[config.mk]
export PLATFORM = asap7
export DESIGN_NAME = timer_irq_ctrl_flat
export DESIGN_NICKNAME = d
export VERILOG_FILES = /design/src/rtl/timer_pkg.sv /design/src/rtl/timer_irq_ctrl_if.sv /design/src/rtl/timer_prescaler.sv /design/src/rtl/timer_irq_ctrl.sv /design/src/flat_wrapper.sv
export SDC_FILE = /design/constraint.sdc
export NUM_CORES = 1
export LEC_CHECK = 0
export ABC_AREA = 1
export BUFFER_PORTS_ARGS = -buffer_cell BUFx2_ASAP7_75t_R
export CORE_MARGIN = 0.5
export CORE_UTILIZATION = 50
export CORNER = WC
export CTS_BUF_LIST = BUFx8_ASAP7_75t_R BUFx16f_ASAP7_75t_R
export DETAILED_ROUTE_END_ITERATION = 8
export GPL_TIMING_DRIVEN = 0
export HOLD_SLACK_MARGIN = 15.0
export PLACE_DENSITY = 0.72
export SYNTH_ARGS = -nofsm -noshare
export SYNTH_HDL_FRONTEND = slang
export SYNTH_HIERARCHICAL = 1
export SYNTH_MINIMUM_KEEP_SIZE = 0
export SYNTH_SLANG_ARGS = --single-unit
[constraint.sdc]
# times in ps, capacitances in fF
create_clock -name clk -period 1460 [get_ports clk]
set_clock_uncertainty 20 [all_clocks]
set_input_delay 146 -clock clk [delete_from_list [all_inputs] [get_ports clk]]
set_output_delay 146 -clock clk [all_outputs]
set_load 10 [all_outputs]
[src/rtl/timer_pkg.sv]
// Shared register map, TCON bit positions and interrupt FSM states for the
// memory-mapped timer peripheral.
package timer_pkg;

    localparam logic [1:0] TH_OFF   = 2'd0;
    localparam logic [1:0] TL_OFF   = 2'd1;
    localparam logic [1:0] TCON_OFF = 2'd2;
    localparam logic [1:0] RSV_OFF  = 2'd3;

    localparam int EN_BIT = 0;
    localparam int IE_BIT = 1;
    localparam int ST_BIT = 2;

    typedef enum logic [1:0] {
        IDLE = 2'd0,
        PEND = 2'd1,
        SVC  = 2'd2
    } irq_state_t;

endpackage

[src/rtl/timer_irq_ctrl_if.sv]
// Data-memory bus slice seen by the timer: load/store strobes, read data and
// the interrupt request/acknowledge pair shared with the CPU exception logic.
interface timer_irq_ctrl_if;

    logic [31:0] addr;
    logic        rd_en;
    logic        wr_en;
    logic [31:0] wdata;
    logic [31:0] rdata;
    logic        irq;
    logic        irq_ack;

    modport master (
        output addr, rd_en, wr_en, wdata, irq_ack,
        input  rdata, irq
    );

    modport slave (
        input  addr, rd_en, wr_en, wdata, irq_ack,
        output rdata, irq
    );

endinterface

[src/rtl/timer_prescaler.sv]
// Divides the system clock into one-cycle count ticks every PRESCALE clocks
// while enabled; the phase counter is held at zero whenever en is low.
module timer_prescaler #(
    parameter int unsigned PRESCALE = 1
) (
    input  logic clk,
    input  logic reset,
    input  logic en,
    output logic tick
);

    localparam int unsigned W = (PRESCALE > 1) ? $clog2(PRESCALE) : 1;
    localparam logic [W-1:0] LAST = W'(PRESCALE - 1);

    logic [W-1:0] count;

    assign tick = en && (count == LAST);

    always_ff @(posedge clk or negedge reset) begin
        if (!reset) begin
            count <= '0;
        end else if (!en || tick) begin
            count <= '0;
        end else begin
            count <= count + 1'b1;
        end
    end

endmodule

[src/rtl/timer_irq_ctrl.sv]
// Timer peripheral: TH/TL/TCON register window on the data bus, prescaled
// up-counting with reload on overflow, and a level IRQ with ack handshake.
//
//   state | meaning
//   IDLE  | no request; waiting for ST & IE
//   PEND  | irq asserted, waiting for the CPU to acknowledge
//   SVC   | acknowledged; waiting for software to clear ST
module timer_irq_ctrl
    import timer_pkg::*;
#(
    parameter logic [31:0] ADDR_BASE = 32'h4000_0000,
    parameter int unsigned PRESCALE  = 1
) (
    input  logic             clk,
    input  logic             reset,
    timer_irq_ctrl_if.slave  bus
);

    logic        sel;
    logic [1:0]  off;
    logic        wr_th;
    logic        wr_tl;
    logic        wr_tcon;
    logic        unused_addr_bits;

    logic [31:0] th;
    logic [31:0] tl;
    logic        en;
    logic        ie;
    logic        st;

    logic        en_run;
    logic        tick;
    logic        ovf;

    logic [31:0] rd_mux;
    logic [31:0] rdata_q;
    logic        irq_q;

    irq_state_t  state;
    irq_state_t  state_next;

    assign sel              = (bus.addr[31:4] == ADDR_BASE[31:4]);
    assign off              = bus.addr[3:2];
    assign unused_addr_bits = ^bus.addr[1:0];

    assign wr_th   = bus.wr_en && sel && (off == TH_OFF);
    assign wr_tl   = bus.wr_en && sel && (off == TL_OFF);
    assign wr_tcon = bus.wr_en && sel && (off == TCON_OFF);

    // A write clearing EN stops the prescaler on that same edge, not one later.
    assign en_run = en && !(wr_tcon && !bus.wdata[EN_BIT]);

    timer_prescaler #(
        .PRESCALE (PRESCALE)
    ) u_prescaler (
        .clk   (clk),
        .reset (reset),
        .en    (en_run),
        .tick  (tick)
    );

    assign ovf = tick && (tl == 32'hFFFF_FFFF);

    always_ff @(posedge clk or negedge reset) begin
        if (!reset) begin
            th <= '0;
            tl <= '0;
            en <= 1'b0;
            ie <= 1'b0;
            st <= 1'b0;
        end else begin
            if (wr_th) begin
                th <= bus.wdata;
            end
            if (wr_tl) begin
                tl <= bus.wdata;
            end else if (tick) begin
                tl <= ovf ? th : tl + 32'd1;
            end
            if (wr_tcon) begin
                en <= bus.wdata[EN_BIT];
                ie <= bus.wdata[IE_BIT];
            end
            // A fresh overflow outranks a software clear of the sticky flag.
            if (ovf) begin
                st <= 1'b1;
            end else if (wr_tcon && !bus.wdata[ST_BIT]) begin
                st <= 1'b0;
            end
        end
    end

    always_comb begin
        rd_mux = '0;
        if (sel) begin
            case (off)
                TH_OFF:   rd_mux = th;
                TL_OFF:   rd_mux = tl;
                TCON_OFF: rd_mux = {29'd0, st, ie, en};
                default:  rd_mux = '0;
            endcase
        end
    end

    always_ff @(posedge clk or negedge reset) begin
        if (!reset) begin
            rdata_q <= '0;
        end else if (bus.rd_en) begin
            rdata_q <= rd_mux;
        end
    end

    assign bus.rdata = rdata_q;

    always_comb begin
        state_next = state;
        case (state)
            IDLE: begin
                if (st && ie) begin
                    state_next = PEND;
                end
            end
            PEND: begin
                if (bus.irq_ack) begin
                    state_next = SVC;
                end else if (!(st && ie)) begin
                    state_next = IDLE;
                end
            end
            SVC: begin
                if (!st) begin
                    state_next = IDLE;
                end
            end
            default: state_next = IDLE;
        endcase
    end

    always_ff @(posedge clk or negedge reset) begin
        if (!reset) begin
            state <= IDLE;
            irq_q <= 1'b0;
        end else begin
            state <= state_next;
            irq_q <= (state_next == PEND);
        end
    end

    assign bus.irq = irq_q;

endmodule

[src/flat_wrapper.sv]
// flat-port wrapper written by rule: the top's interface ports become plain ports
module timer_irq_ctrl_flat import timer_pkg::*;
#(
    parameter logic [31:0] ADDR_BASE = 32'h4000_0000,
    parameter int unsigned PRESCALE  = 1
)
  (clk, reset, bus_addr, bus_rd_en, bus_wr_en, bus_wdata, bus_irq_ack, bus_rdata, bus_irq);
  timer_irq_ctrl_if bus_i ();
  input  logic clk;
  input  logic reset;
  input wire logic [$bits(bus_i.addr)-1:0] bus_addr;
  input wire logic [$bits(bus_i.rd_en)-1:0] bus_rd_en;
  input wire logic [$bits(bus_i.wr_en)-1:0] bus_wr_en;
  input wire logic [$bits(bus_i.wdata)-1:0] bus_wdata;
  input wire logic [$bits(bus_i.irq_ack)-1:0] bus_irq_ack;
  output wire logic [$bits(bus_i.rdata)-1:0] bus_rdata;
  output wire logic [$bits(bus_i.irq)-1:0] bus_irq;
  assign bus_i.addr = bus_addr;
  assign bus_i.rd_en = bus_rd_en;
  assign bus_i.wr_en = bus_wr_en;
  assign bus_i.wdata = bus_wdata;
  assign bus_i.irq_ack = bus_irq_ack;
  assign bus_rdata = bus_i.rdata;
  assign bus_irq = bus_i.irq;
  timer_irq_ctrl #(.ADDR_BASE(ADDR_BASE), .PRESCALE(PRESCALE)) u_core (.clk(clk), .reset(reset), .bus(bus_i));
endmodule
==> summary.txt, run 1 <==
Worst setup path
  • Worst Reg-to-Reg Cells: 8
  • Required time of the worst setup path: roughly 1500 ps
  • Crit path max-delay cell type: INVx2
  • Ordered list of cells on the worst path: BUFx2 > NOR2x1 > NAND2x1 > NOR2x2 > NAND2x2 > NOR3x2 > AND2x2 > NAND2x1 > AND2x2 > BUFx6f > NAND3x1 > NOR2x1 > INVx2 > NOR2x2 > NAND2x1 > AOI21x1 > OAI21x1
  • Element type at the critical path start: input pin
  • Biggest fanout along the worst timing path: 9
  • Worst setup EP type: register
  • Largest delay contributor family on the critical path: simple AND/OR/NAND/NOR gates
  • Most common cell type on the critical path: NAND2x1
  • Critical path depth in cells: 17
  • Number of buffers and inverters on the critical path: 3
  • Startpoint-to-endpoint class of the critical path: input pin to register
  • Largest stage delay on the critical path: approximately 64 ps
  • Critical path data arrival time: 703 ps

Worst hold path
  • Hold crit path type: input pin to async pin

Synth
  • Syn avg cell area: 0.126 um^2
  • Proportion of synthesized chip area in sequential cells: 0.348
  • Post-synth ARST share: 1.00
  • Post-Synthesis Cells: 870
  • Dominant cell by count in the synthesized netlist: INVx1
  • Top_reg_cell synth: DFFASRHQNx1
  • Yosys top cell by area: DFFASRHQNx1
  • Cell types with the highest counts after synthesis: INVx1 (149), NOR2x1 (140), NAND2x1 (107)
  • Number of warning messages in the yosys log: 34
  • Flops & latches, synth: 101
  • Count of distinct cell types in the synthesized netlist: 30
  • Fraction of synthesized cell area taken by the top area cell type: 0.348
  • Post-synthesis instance area: ~110 um^2
  • Leading cell types by total area after synthesis: DFFASRHQNx1 (35%), NOR2x1 (11%), NAND2x1 (8.5%), INVx1 (5.9%), AO21x1 (5.5%)

Cells and area
  • Number of inserted diodes: 0
  • Area growth from synthesis to layout: 16.5%
  • Final Core Density: 0.596
  • Final #Nets: 1151
  • Proportion of layout cells with a drive suffix above 1: 0.214
  • Filler cell count in the final layout: 1273
  • Non-Filler Instances: 1195

Clocking
  • Number of clock sinks: 101
  • PostCTS Resize Cnt: 0
  • CTS Root Buffer Type: BUFx8
  • Longest Clk Path Bufs: 2
  • Post-CTS repair timing setup buffer count: 0
  • CTS tree: built
  • Number of levels the H-tree was split into: 3
  • Register clock-pin slew on the reported worst setup and hold paths: 31 ps
  • # hold bufs at CTS: 0
  • Clock latency at the later pin of the worst-skew pair: between 80 and 90 ps
  • Num CTS Buffers: 9

Place
  • I/O Buffers: 98
  • GP Congestion: 0.555
  • Number of cells in the design after placement: 1179
  • Total half-perimeter wirelength after legalization and detailed placement: roughly 1800 um

Timing
  • Worst hold slack: roughly 43 ps
  • Final critical-path required period: 674 ps
  • Maximum clock frequency: around 1500 MHz
  • RSZ-0062 raised after global routing: false
  • Setup Viol. Count Final: 0
  • Final max-slew violation count: 0
  • Summed negative setup slack over all endpoints: 0 ps
  • Final cycle utilization of the critical path: 0.462
  • Slew at the pin closest to its max-slew limit: 192 ps
  • Max-slew headroom: 0.399
  • Hold Violations, Final: 0

Routing
  • Count of vias placed by the detailed router: 8006
  • Count of unresolved DRC violations after routing: 0
  • Number of search-and-repair iterations in the first detailed-routing pass: 3
  • Antenna-violating nets left: 0
  • Vias per cell: 6.70
  • Final routed wire length divided by cell count: about 1.9 um
  • Starting DRC count in detailed routing: 134
  • Total Wirelength: 2290 um

Floorplan
  • Starting density of the core: 0.511
  • Die height: 15.8 um
  • Die Outline Area: about 250 um^2
  • Num rows: 54
  • IO Count: 102
  • Die Span X: 15.8 um
  • Placeable core region: 215 um^2

Pwr
  • Areal power density over the cells: 717 nW/um^2
  • Worst supply voltage drop on vdd: 0.454 mV
  • Sum of internal, switching and leakage power: 91.9 uW
  • Leak pwr: 1.36 uW

Global routing
  • Wire length of the first global-routing pass: 3610 um
  • Pin count of the biggest net entering global routing: 30
  • Total global routing track utilization: 0.115
  • GRT Residual Overflow: 0
  • Via count of the first global-routing pass: 7401

Status
  • Run status: finished clean

Run
  • Reported max-cap violation count: 0
## layout make-up
cell class	instances	area, um^2	share of cell area
multi-input cells	580	61.4	0.479
plain buffers	35	3.44	0.0269
clock buffers	10	1.75	0.0137
flip-flops and latches	101	38.3	0.299
repair buffers	101	8.15	0.0636
clock inverters	6	0.758	0.00592
well taps	108	3.15	0.0246
inverters	153	6.75	0.0527
tie cells	101	4.42	0.0345
## where the power goes
group | internal (uW) | switching [uW]
sequential | 34.5 | 0.00000267
clock | 20.1 | 24.1
combinational | 3.70 | 8.12
## per-stage QoR
step / setup WS, ps / area [um^2]
final: 786 / 128
after global routing: 764 / 128
after CTS: 785 / 128
after detailed placement: 698 / 126
after global placement: 699 / 125
after floorplan: 792 / 114
## cells in the final DEF, fill, tap and decap left out
cell type,n
BUFx3,5
AND3x1,36
BUFx8,10
BUFx2,117
XOR2x2,20
NAND3x1,14
NAND2x1,107
AOI21x1,23
NOR2x1,140
NOR3x2,1
AND2x2,17
BUFx6f,8
TIEHIx1,101
NAND2x2,21
OA21x2,2
AO31x2,1
INVx1,149
AO21x1,69
OR2x2,2
CKINVDCx5p33,1
NOR2x2,13
BUFx12f,1
NOR3x1,32
INVx6,1
BUFx16f,3
INVx5,2
AND4x1,5
AO22x1,32
OAI21x1,41
OR3x1,2
AOI211x1,1
BUFx5,2
INVx2,6
DFFASRHQNx1,101
OAI22x1,1
## logic make-up (layout without fill, tap and decap cells)
logic type / count (synthesis) / after routing / synth area share
and+or+nand+nor: 390 / 390 / 0.361
buffers and inverters: 188 / 305 / 0.0927
AOI/OAI and AO/OA: 170 / 170 / 0.168
DFF: 101 / 101 / 0.348
xor gates and xnor gates: 20 / 20 / 0.0292
other: 1 / 101 / 0.000398
## flip-flops by register name, indices dropped and copies added, names as in the netlist
name,flops
u_core/state,2
u_core/ie,1
u_core/th,32
u_core/st,1
u_core/en,1
u_core/tl,32
u_core/bus.rdata,32
## final timing paths
| kind | startpoint | to | slack, ps |
|---|---|---|---|
| min in group clk | bus_wdata[1] | u_core/ie$_DFFE_PN0P_ | 78 |
| worst min-delay path | reset | u_core/bus.rdata[16]$_DFFE_PN0P_ | 43 |
| worst max-delay path | bus_addr[23] | u_core/tl[13]$_DFFE_PN0P_ | 786 |
| worst max register to register | u_core/tl[0]$_DFFE_PN0P_ | u_core/tl[22]$_DFFE_PN0P_ | 948 |
| max in group asynchronous | reset | u_core/ie$_DFFE_PN0P_ | 1246 |
| worst min register to register | u_core/bus.rdata[20]$_DFFE_PN0P_ | u_core/bus.rdata[20]$_DFFE_PN0P_ | 81 |
## worst reg2reg max path, delay by kind of cell, from the launching register on
kind / cells / stage delay (ps)
XOR/XNOR: 1 / 59
AND/OR/NAND/NOR: 6 / 273
flip-flops: 1 / 111
AO/OA/AOI/OAI: 1 / 19
## routing by layer
metal  global-route usage  wire (um)
M2                  0.280        892
M3                  0.237       1150
M4                 0.0188        197
M5                 0.0221         45
M6                      0          0
M7                      0          0
No activity file was read; power rests on OpenSTA's default activity.
==> inputs of run 2 (changes only) <==
--- a/config.mk
+++ b/config.mk
@@ -5,7 +5,7 @@
 export SDC_FILE = /design/constraint.sdc
 export NUM_CORES = 1
 export LEC_CHECK = 0
-export ABC_AREA = 1
+export ABC_AREA = 0
 export BUFFER_PORTS_ARGS = -buffer_cell BUFx2_ASAP7_75t_R
 export CORE_MARGIN = 0.5
 export CORE_UTILIZATION = 50
@@ -14,7 +14,7 @@
 export DETAILED_ROUTE_END_ITERATION = 8
 export GPL_TIMING_DRIVEN = 0
 export HOLD_SLACK_MARGIN = 15.0
-export PLACE_DENSITY = 0.72
+export PLACE_DENSITY = 0.73
 export SYNTH_ARGS = -nofsm -noshare
 export SYNTH_HDL_FRONTEND = slang
 export SYNTH_HIERARCHICAL = 1
==> constraint.sdc (replaced) <==
# times in ps, capacitances in fF
create_clock -name clk -period 704 [get_ports clk]
set_clock_uncertainty 20 [all_clocks]
set_input_delay 70.4 -clock clk [delete_from_list [all_inputs] [get_ports clk]]
set_output_delay 70.4 -clock clk [all_outputs]
set_load 10 [all_outputs]
==> summary.txt, run 2 <==
Status
  • Run status: finished clean

Timing
  • Final max-slew violation count: 0 (unchanged)
  • Final cycle utilization of the critical path: 0.968
  • Final critical-path required period: 682 ps
  • Slew at the pin closest to its max-slew limit: 113 ps (-79.0 ps)
  • Final setup slack of the worst path: 22.3 ps (-764 ps)
  • Summed negative setup slack over all endpoints: 0 ps (unchanged)
  • RSZ-0062 raised after global routing: false
  • Max-slew headroom: 0.646 (+0.247)
  • Hold Violations, Final: 0 (unchanged)
  • Setup Viol. Count Final: 0 (unchanged)
  • Maximum clock frequency: around 1500 MHz

Synth
  • Number of warning messages in the yosys log: 34 (unchanged)
  • Yosys top cell by area: DFFASRHQNx1
  • Cell types with the highest counts after synthesis: DFFASRHQNx1 (101), INVx1 (63), AO21x1 (55)
  • Fraction of synthesized cell area taken by the top area cell type: 0.444 (+0.0955)
  • Count of distinct cell types in the synthesized netlist: 39 (+30%)
  • Dominant cell by count in the synthesized netlist: DFFASRHQNx1
  • Proportion of synthesized chip area in sequential cells: 0.444 (+0.0955)
  • Flops & latches, synth: 101 (unchanged)
  • Post-synthesis instance area: 86.3 um^2 (-22%)
  • Post-Synthesis Cells: 595 (-32%)
  • Syn avg cell area: 0.145 um^2 (+15%)
  • Top_reg_cell synth: DFFASRHQNx1
  • Post-synth ARST share: 1.00 (unchanged)
  • Leading cell types by total area after synthesis: DFFASRHQNx1 (44%), OAI22x1 (6.4%), AO21x1 (5.6%), OA21x2 (4.0%), NAND2x1 (4.0%)

Place
  • Place WS: -104 ps (-802 ps)
  • Total half-perimeter wirelength after legalization and detailed placement: 1490 um (-16%)
  • I/O Buffers: 97 (-1.0%)
  • GP Congestion: 0.556 (+0.31%)

Cells and area
  • Proportion of layout cells with a drive suffix above 1: 0.387 (+0.172)
  • Most frequent standard cell in the layout excluding fill and tap cells: BUFx2
  • Filler cell count in the final layout: 933 (-27%)
  • Final #Nets: 910 (-21%)
  • Number of inserted diodes: 0 (unchanged)
  • Final Core Density: 0.627 (+0.0311)
  • Most frequent cells in the layout: BUFx2 (163), DFFASRHQNx1 (101), TIEHIx1 (101)
  • Area growth from synthesis to layout: 23.1%

Worst setup path
  • Startpoint-to-endpoint class of the critical path: input pin to register
  • Worst setup EP type: register
  • Element type at the critical path start: input pin
  • Required time of the worst setup path: 754 ps (-734 ps)
  • Biggest fanout along the worst timing path: 10 (+1)
  • Critical Path Start: bus_addr[18]
  • Critical path data arrival time: 732 ps (+29 ps)
  • Reg2Reg Launch Point: u_core/tl[1]$_DFFE_PN0P_
  • Setup slack of the most critical reg-to-reg path: 90 ps (-858 ps)
  • Capture point of the worst reg-to-reg path: u_core/tl[4]$_DFFE_PN0P_
  • Worst Reg-to-Reg Cells: 7 (-1)

Floorplan
  • Num rows: 48 (-11%)
  • Die Outline Area: 200 um^2 (-20%)
  • IO Count: 102 (unchanged)
  • Starting density of the core: 0.509 (-0.00201)
  • Die height: 14.1 um (-11%)
  • Placeable core region: 169 um^2 (-21%)
  • Die Span X: 14.1 um (-11%)

Clocking
  • Register clock-pin slew on the reported worst setup and hold paths: 27 ps (-4 ps)
  • CTS tree: built
  • Number of clock sinks: 101 (unchanged)
  • CTS Root Buffer Type: BUFx8
  • Longest Clk Path Bufs: 2 (unchanged)
  • Clock latency at the later pin of the worst-skew pair: 79 ps (-2 ps)
  • Num CTS Buffers: 9 (unchanged)
  • Number of levels the H-tree was split into: 3 (unchanged)

Routing
  • Antenna-violating nets left: 0 (unchanged)
  • Starting DRC count in detailed routing: 155 (+16%)
  • Number of search-and-repair iterations in the first detailed-routing pass: 4 (+1)
  • Final routed wire length divided by cell count: 2.15 um (+13%)
  • Count of unresolved DRC violations after routing: 0 (unchanged)
  • M3 wirelength from detailed routing: 1030 um (-11%)
  • Count of vias placed by the detailed router: 6970 (-13%)
  • M2 WL: 740 um (-17%)
  • M4 Routed Length: 201 um (+2.0%)
  • Total Wirelength: 2030 um (-11%)
  • Vias per cell: 7.40 (+10%)

Global routing
  • Via count of the first global-routing pass: 6361 (-14%)
  • Wire length of the first global-routing pass: 3180 um (-12%)
  • Total global routing track utilization: 0.128 (+0.0133)
  • GRT Residual Overflow: 0 (unchanged)
  • Pin count of the biggest net entering global routing: 47 (+57%)

Pwr
  • Worst supply voltage drop on vdd: 0.945 mV (+110%)
  • Areal power density over the cells: 2030 nW/um^2 (+180%)
  • Leak pwr: 1.30 uW (-4.3%)

Worst hold path
  • Hold crit path type: input pin to async pin

Run
  • Reported max-cap violation count: 0 (unchanged)
## run 2: per-stage QoR
step	hold WS, ps	std cells	total power [uW]	instance area (um^2)
2_1_floorplan	22.2	695	116	90.6
3_3_place_gp	62.1	888	127	101
3_5_place_dp	57.3	890	128	101
4_1_cts	21.5	942	216	106
5_1_grt	18.0	942	222	106
6_report	19.0	942	215	106
## run 2: layer usage
layer,GRT usage,part of all wire,vias to the layer above
M3,0.266,0.51,515
M2,0.303,0.36,3886
M6,0,0,0
M1,-,-,2485
M4,0.0231,0.099,84
M7,0,0,-
M5,0.0321,0.029,0
## run 2: area by class of cell
cell class | count | area [um^2] | area share
multi-input combinational | 385 | 41.5 | 0.390
clock inverter | 5 | 0.306 | 0.00288
tap | 96 | 2.80 | 0.0264
inverter | 63 | 2.77 | 0.0261
tie | 101 | 4.42 | 0.0416
buffer | 45 | 3.75 | 0.0353
timing repair buffer | 135 | 10.5 | 0.0988
clock buffer | 11 | 1.92 | 0.0181
sequential | 101 | 38.3 | 0.361
## run 2: worst max-delay path by stage
stage | endpoint | depth (start not counted)
2_1_floorplan | u_core/tl[29]$_DFFE_PN0P_ | 13
3_3_place_gp | u_core/tl[23]$_DFFE_PN0P_ | 14
3_5_place_dp | u_core/tl[23]$_DFFE_PN0P_ | 14
4_1_cts | u_core/tl[29]$_DFFE_PN0P_ | 14
5_1_grt | u_core/tl[29]$_DFFE_PN0P_ | 14
6_report | u_core/tl[29]$_DFFE_PN0P_ | 14
## run 2: cell families after synthesis
logic type      share of synthesized area
compound gates                      0.284
xor+xnor                           0.0167
buf+inv                            0.0754
flops                               0.444
other cells                      0.000507
simple gates                        0.180
## run 2: power breakdown
part,switching [uW],internal (uW)
Sequential,1.04,97.5
Clock,43.9,43.2
Combinational,16.9,11.6
Total,61.8,152
## run 2: critical path, stage by stage
cell     delay [ps]
BUFx2            24
OR4x1            57
OR5x1            92
NOR3x1           31
AND4x2           76
AOI21x1          24
BUFx6f           35
INVx1            38
OR4x1            53
OR3x2            54
BUFx4f           52
NOR2x1           24
OR4x1            64
AO31x2           34
## run 2: what timing repair did
action                                  4_1_cts  5_1_grt
setup buffers                                 1        0
endpoints found under the hold margin        75        0
endpoints found under the setup margin        4        0
hold buffers                                 35        0
gates resized for setup                       2        0
==> inputs of run 3 (changes only) <==
--- a/config.mk
+++ b/config.mk
@@ -8,13 +8,13 @@
 export ABC_AREA = 0
 export BUFFER_PORTS_ARGS = -buffer_cell BUFx2_ASAP7_75t_R
 export CORE_MARGIN = 0.5
-export CORE_UTILIZATION = 50
+export CORE_UTILIZATION = 58
 export CORNER = WC
 export CTS_BUF_LIST = BUFx8_ASAP7_75t_R BUFx16f_ASAP7_75t_R
 export DETAILED_ROUTE_END_ITERATION = 8
 export GPL_TIMING_DRIVEN = 0
 export HOLD_SLACK_MARGIN = 15.0
-export PLACE_DENSITY = 0.73
+export PLACE_DENSITY = 0.82
 export SYNTH_ARGS = -nofsm -noshare
 export SYNTH_HDL_FRONTEND = slang
 export SYNTH_HIERARCHICAL = 1
==> constraint.sdc (replaced) <==
# times in ps, capacitances in fF
create_clock -name clk -period 704 [get_ports clk]
set_clock_uncertainty 20 [all_clocks]
set_input_delay 211.2 -clock clk [delete_from_list [all_inputs] [get_ports clk]]
set_output_delay 211.2 -clock clk [all_outputs]
set_load 10 [all_outputs]
==> summary.txt, run 3 (synthesis results as in run 2) <==
Clocking
  • Num CTS Buffers: 9 (unchanged)
  • Register clock-pin slew on the reported worst setup and hold paths: 26 ps (about the same)
  • CTS Root Buffer Type: BUFx8
  • Number of levels the H-tree was split into: 3 (unchanged)
  • # hold bufs at CTS: 0 (-100%)
  • CTS tree: built
  • Longest Clk Path Bufs: 2 (unchanged)
  • PostCTS Resize Cnt: 0 (-2)
  • Clock latency at the later pin of the worst-skew pair: 80 ps (about the same)
  • Number of clock sinks: 101 (unchanged)

Worst setup path
  • Required time of the worst setup path: 730 ps (-24 ps)
  • Critical path depth in cells: 13 (-1)
  • Number of buffers and inverters on the critical path: 3 (-1)
  • Critical path data arrival time: 727 ps (-4 ps)
  • Largest stage delay on the critical path: 73 ps (-20 ps)
  • Biggest fanout along the worst timing path: 7 (-3)
  • Setup slack of the most critical reg-to-reg path: 83 ps (-7 ps)
  • Largest delay contributor family on the critical path: simple AND/OR/NAND/NOR gates
  • Worst Reg-to-Reg Cells: 7 (unchanged)
  • Startpoint-to-endpoint class of the critical path: input pin to register
  • Capture point of the worst reg-to-reg path: u_core/tl[20]$_DFFE_PN0P_
  • Crit path max-delay cell type: OR3x2
  • Ordered list of cells on the worst path: BUFx2 > OR4x1 > OR5x1 > NOR3x1 > AND4x2 > AOI21x1 > INVx5 > OR4x1 > OR3x2 > BUFx2 > OA21x2 > OA211x2 > AOI211x1
  • Reg2Reg Launch Point: u_core/tl[1]$_DFFE_PN0P_
  • Element type at the critical path start: input pin
  • Worst setup EP type: register

Timing
  • Worst hold slack: 62.0 ps (+43.0 ps)
  • Maximum clock frequency: 1430 MHz (-2.8%)
  • Final cycle utilization of the critical path: 0.997 (+0.0283)
  • Final setup slack of the worst path: 2.32 ps (-19.9 ps)
  • Slew at the pin closest to its max-slew limit: 115 ps (+1.35 ps)
  • Final max-slew violation count: 0 (unchanged)
  • Setup Viol. Count Final: 0 (unchanged)
  • Max-slew headroom: 0.642 (-0.00421)
  • Hold Violations, Final: 0 (unchanged)
  • Final critical-path required period: 702 ps (+19.9 ps)

Worst hold path
  • Hold Path Sink: u_core/bus.rdata[27]$_DFFE_PN0P_
  • Origin of the worst min-delay path: u_core/bus.rdata[27]$_DFFE_PN0P_
  • Hold-critical path depth: 1
  • Hold crit path type: register to register

Cells and area
  • Most frequent cells in the layout: BUFx2 (137), DFFASRHQNx1 (101), TIEHIx1 (101)
  • Area growth from synthesis to layout: 21.4%
  • Number of inserted diodes: 0 (unchanged)
  • Most frequent standard cell in the layout excluding fill and tap cells: BUFx2
  • Final #Nets: 886 (-2.6%)
  • Final Core Density: 0.710 (+0.0827)
  • Proportion of layout cells with a drive suffix above 1: 0.370 (-0.0167)

Floorplan
  • Placeable core region: 148 um^2 (-13%)
  • Die Outline Area: 174 um^2 (-13%)
  • IO Count: 102 (unchanged)
  • Starting density of the core: 0.584 (+0.0750)
  • Die height: 13.2 um (-6.7%)
  • Num rows: 45 (-6.3%)
  • Die Span X: 13.2 um (-6.7%)

Routing
  • Number of search-and-repair iterations in the first detailed-routing pass: 4 (unchanged)
  • Vias per cell: 7.56 (+2.2%)
  • Count of vias placed by the detailed router: 6894 (-1.1%)
  • Antenna-violating nets left: 0 (unchanged)
  • Count of unresolved DRC violations after routing: 0 (unchanged)
  • Total Wirelength: 2020 um (-0.69%)
  • Final routed wire length divided by cell count: 2.21 um (+2.6%)
  • Starting DRC count in detailed routing: 154 (-0.65%)

Pwr
  • Worst supply voltage drop on vdd: 0.955 mV (+1.1%)
  • Switching power of the nets: 61.7 uW (about the same)
  • Leak pwr: 1.30 uW (+0.12%)
  • Net switching fraction of the power: 0.280 (-0.00705)
  • Proportion of power drawn by the clock network: 0.429 (+0.025)
  • Areal power density over the cells: 2110 nW/um^2 (+3.8%)
  • Internal power: 158 uW (+3.5%)
  • Power share of the combinational group: 0.123 (-0.014)
  • Flop pwr share: 0.447 (-0.012)

Status
  • Run status: finished clean

Global routing
  • Via count of the first global-routing pass: 6613 (+4.0%)
  • GRT Residual Overflow: 0 (unchanged)
  • Total global routing track utilization: 0.145 (+0.0171)
  • Wire length of the first global-routing pass: 3200 um (+0.66%)
  • Pin count of the biggest net entering global routing: 38 (-19%)

Place
  • Total half-perimeter wirelength after legalization and detailed placement: 1490 um (about the same)
  • GP Congestion: 0.592 (+6.3%)
  • I/O Buffers: 97 (unchanged)
  • Place WS: -175 ps (-71.6 ps)

Run
  • Reported max-cap violation count: 0 (unchanged)
==> run 3: worst max path at each step <==
stage / start / to / slack [ps]
2_1_floorplan: bus_addr[27] / u_core/tl[28]$_DFFE_PN0P_ / -92
3_3_place_gp: bus_addr[27] / u_core/tl[29]$_DFFE_PN0P_ / -169
3_5_place_dp: bus_addr[27] / u_core/tl[29]$_DFFE_PN0P_ / -175
4_1_cts: bus_addr[18] / u_core/tl[28]$_DFFE_PN0P_ / 0.4
5_1_grt: bus_addr[18] / u_core/tl[15]$_DFFE_PN0P_ / -0.5
6_report: bus_addr[18] / u_core/tl[20]$_DFFE_PN0P_ / 2
==> run 3: per-stage QoR <==
stage / instances / power (uW) / instance area, um^2 / TNS (ps)
CTS: 911 / 221 / 105 / 0
finish: 912 / 221 / 105 / 0
floorplan: 695 / 116 / 90.8 / -1933
global placement: 882 / 127 / 101 / -4739
detailed placement: 885 / 128 / 102 / -5196
global route: 912 / 226 / 105 / -0.471
==> run 3: power groups by stage <==
| stage | registers, uW | logic, uW | clock network [uW] |
|---|---|---|---|
| after floorplan | 101 | 15.0 | 0 |
| after global placement | 102 | 25.1 | 0 |
| after detailed placement | 101 | 26.8 | 0 |
| after CTS | 98.7 | 26.9 | 94.8 |
| after global routing | 98.8 | 28.6 | 99.0 |
| final | 98.7 | 27.1 | 94.7 |
==> run 3: layer usage <==
metal | track usage | share of wire | routed length [um] | up-vias
M1 | - | - | - | 2437
M2 | 0.330 | 0.32 | 640 | 3725
M3 | 0.304 | 0.51 | 1020 | 628
M4 | 0.0277 | 0.14 | 276 | 104
M5 | 0.0473 | 0.037 | 75 | 0
M6 | 0 | 0 | 0 | 0
M7 | 0 | 0 | 0 | -
==> run 3: final cells by class <==
| cell class | instances | area, um^2 |
|---|---|---|
| fill | 768 | 42.9 |
| tap | 90 | 2.62 |
| multi-input combinational | 385 | 41.5 |
| buffer | 44 | 3.72 |
| inverter | 63 | 2.83 |
| sequential | 101 | 38.3 |
| timing repair buffer | 112 | 8.95 |
| clock buffer | 13 | 2.27 |
| tie | 101 | 4.42 |
| clock inverter | 3 | 0.219 |
==> run 3: repair_timing <==
| action | 4_1_cts | 5_1_grt |
|---|---|---|
| setup buffers | 10 | 2 |
| pin swaps | 6 | 8 |
| hold endpoints to repair | 0 | 0 |
| endpoints found under the setup margin | 32 | 18 |
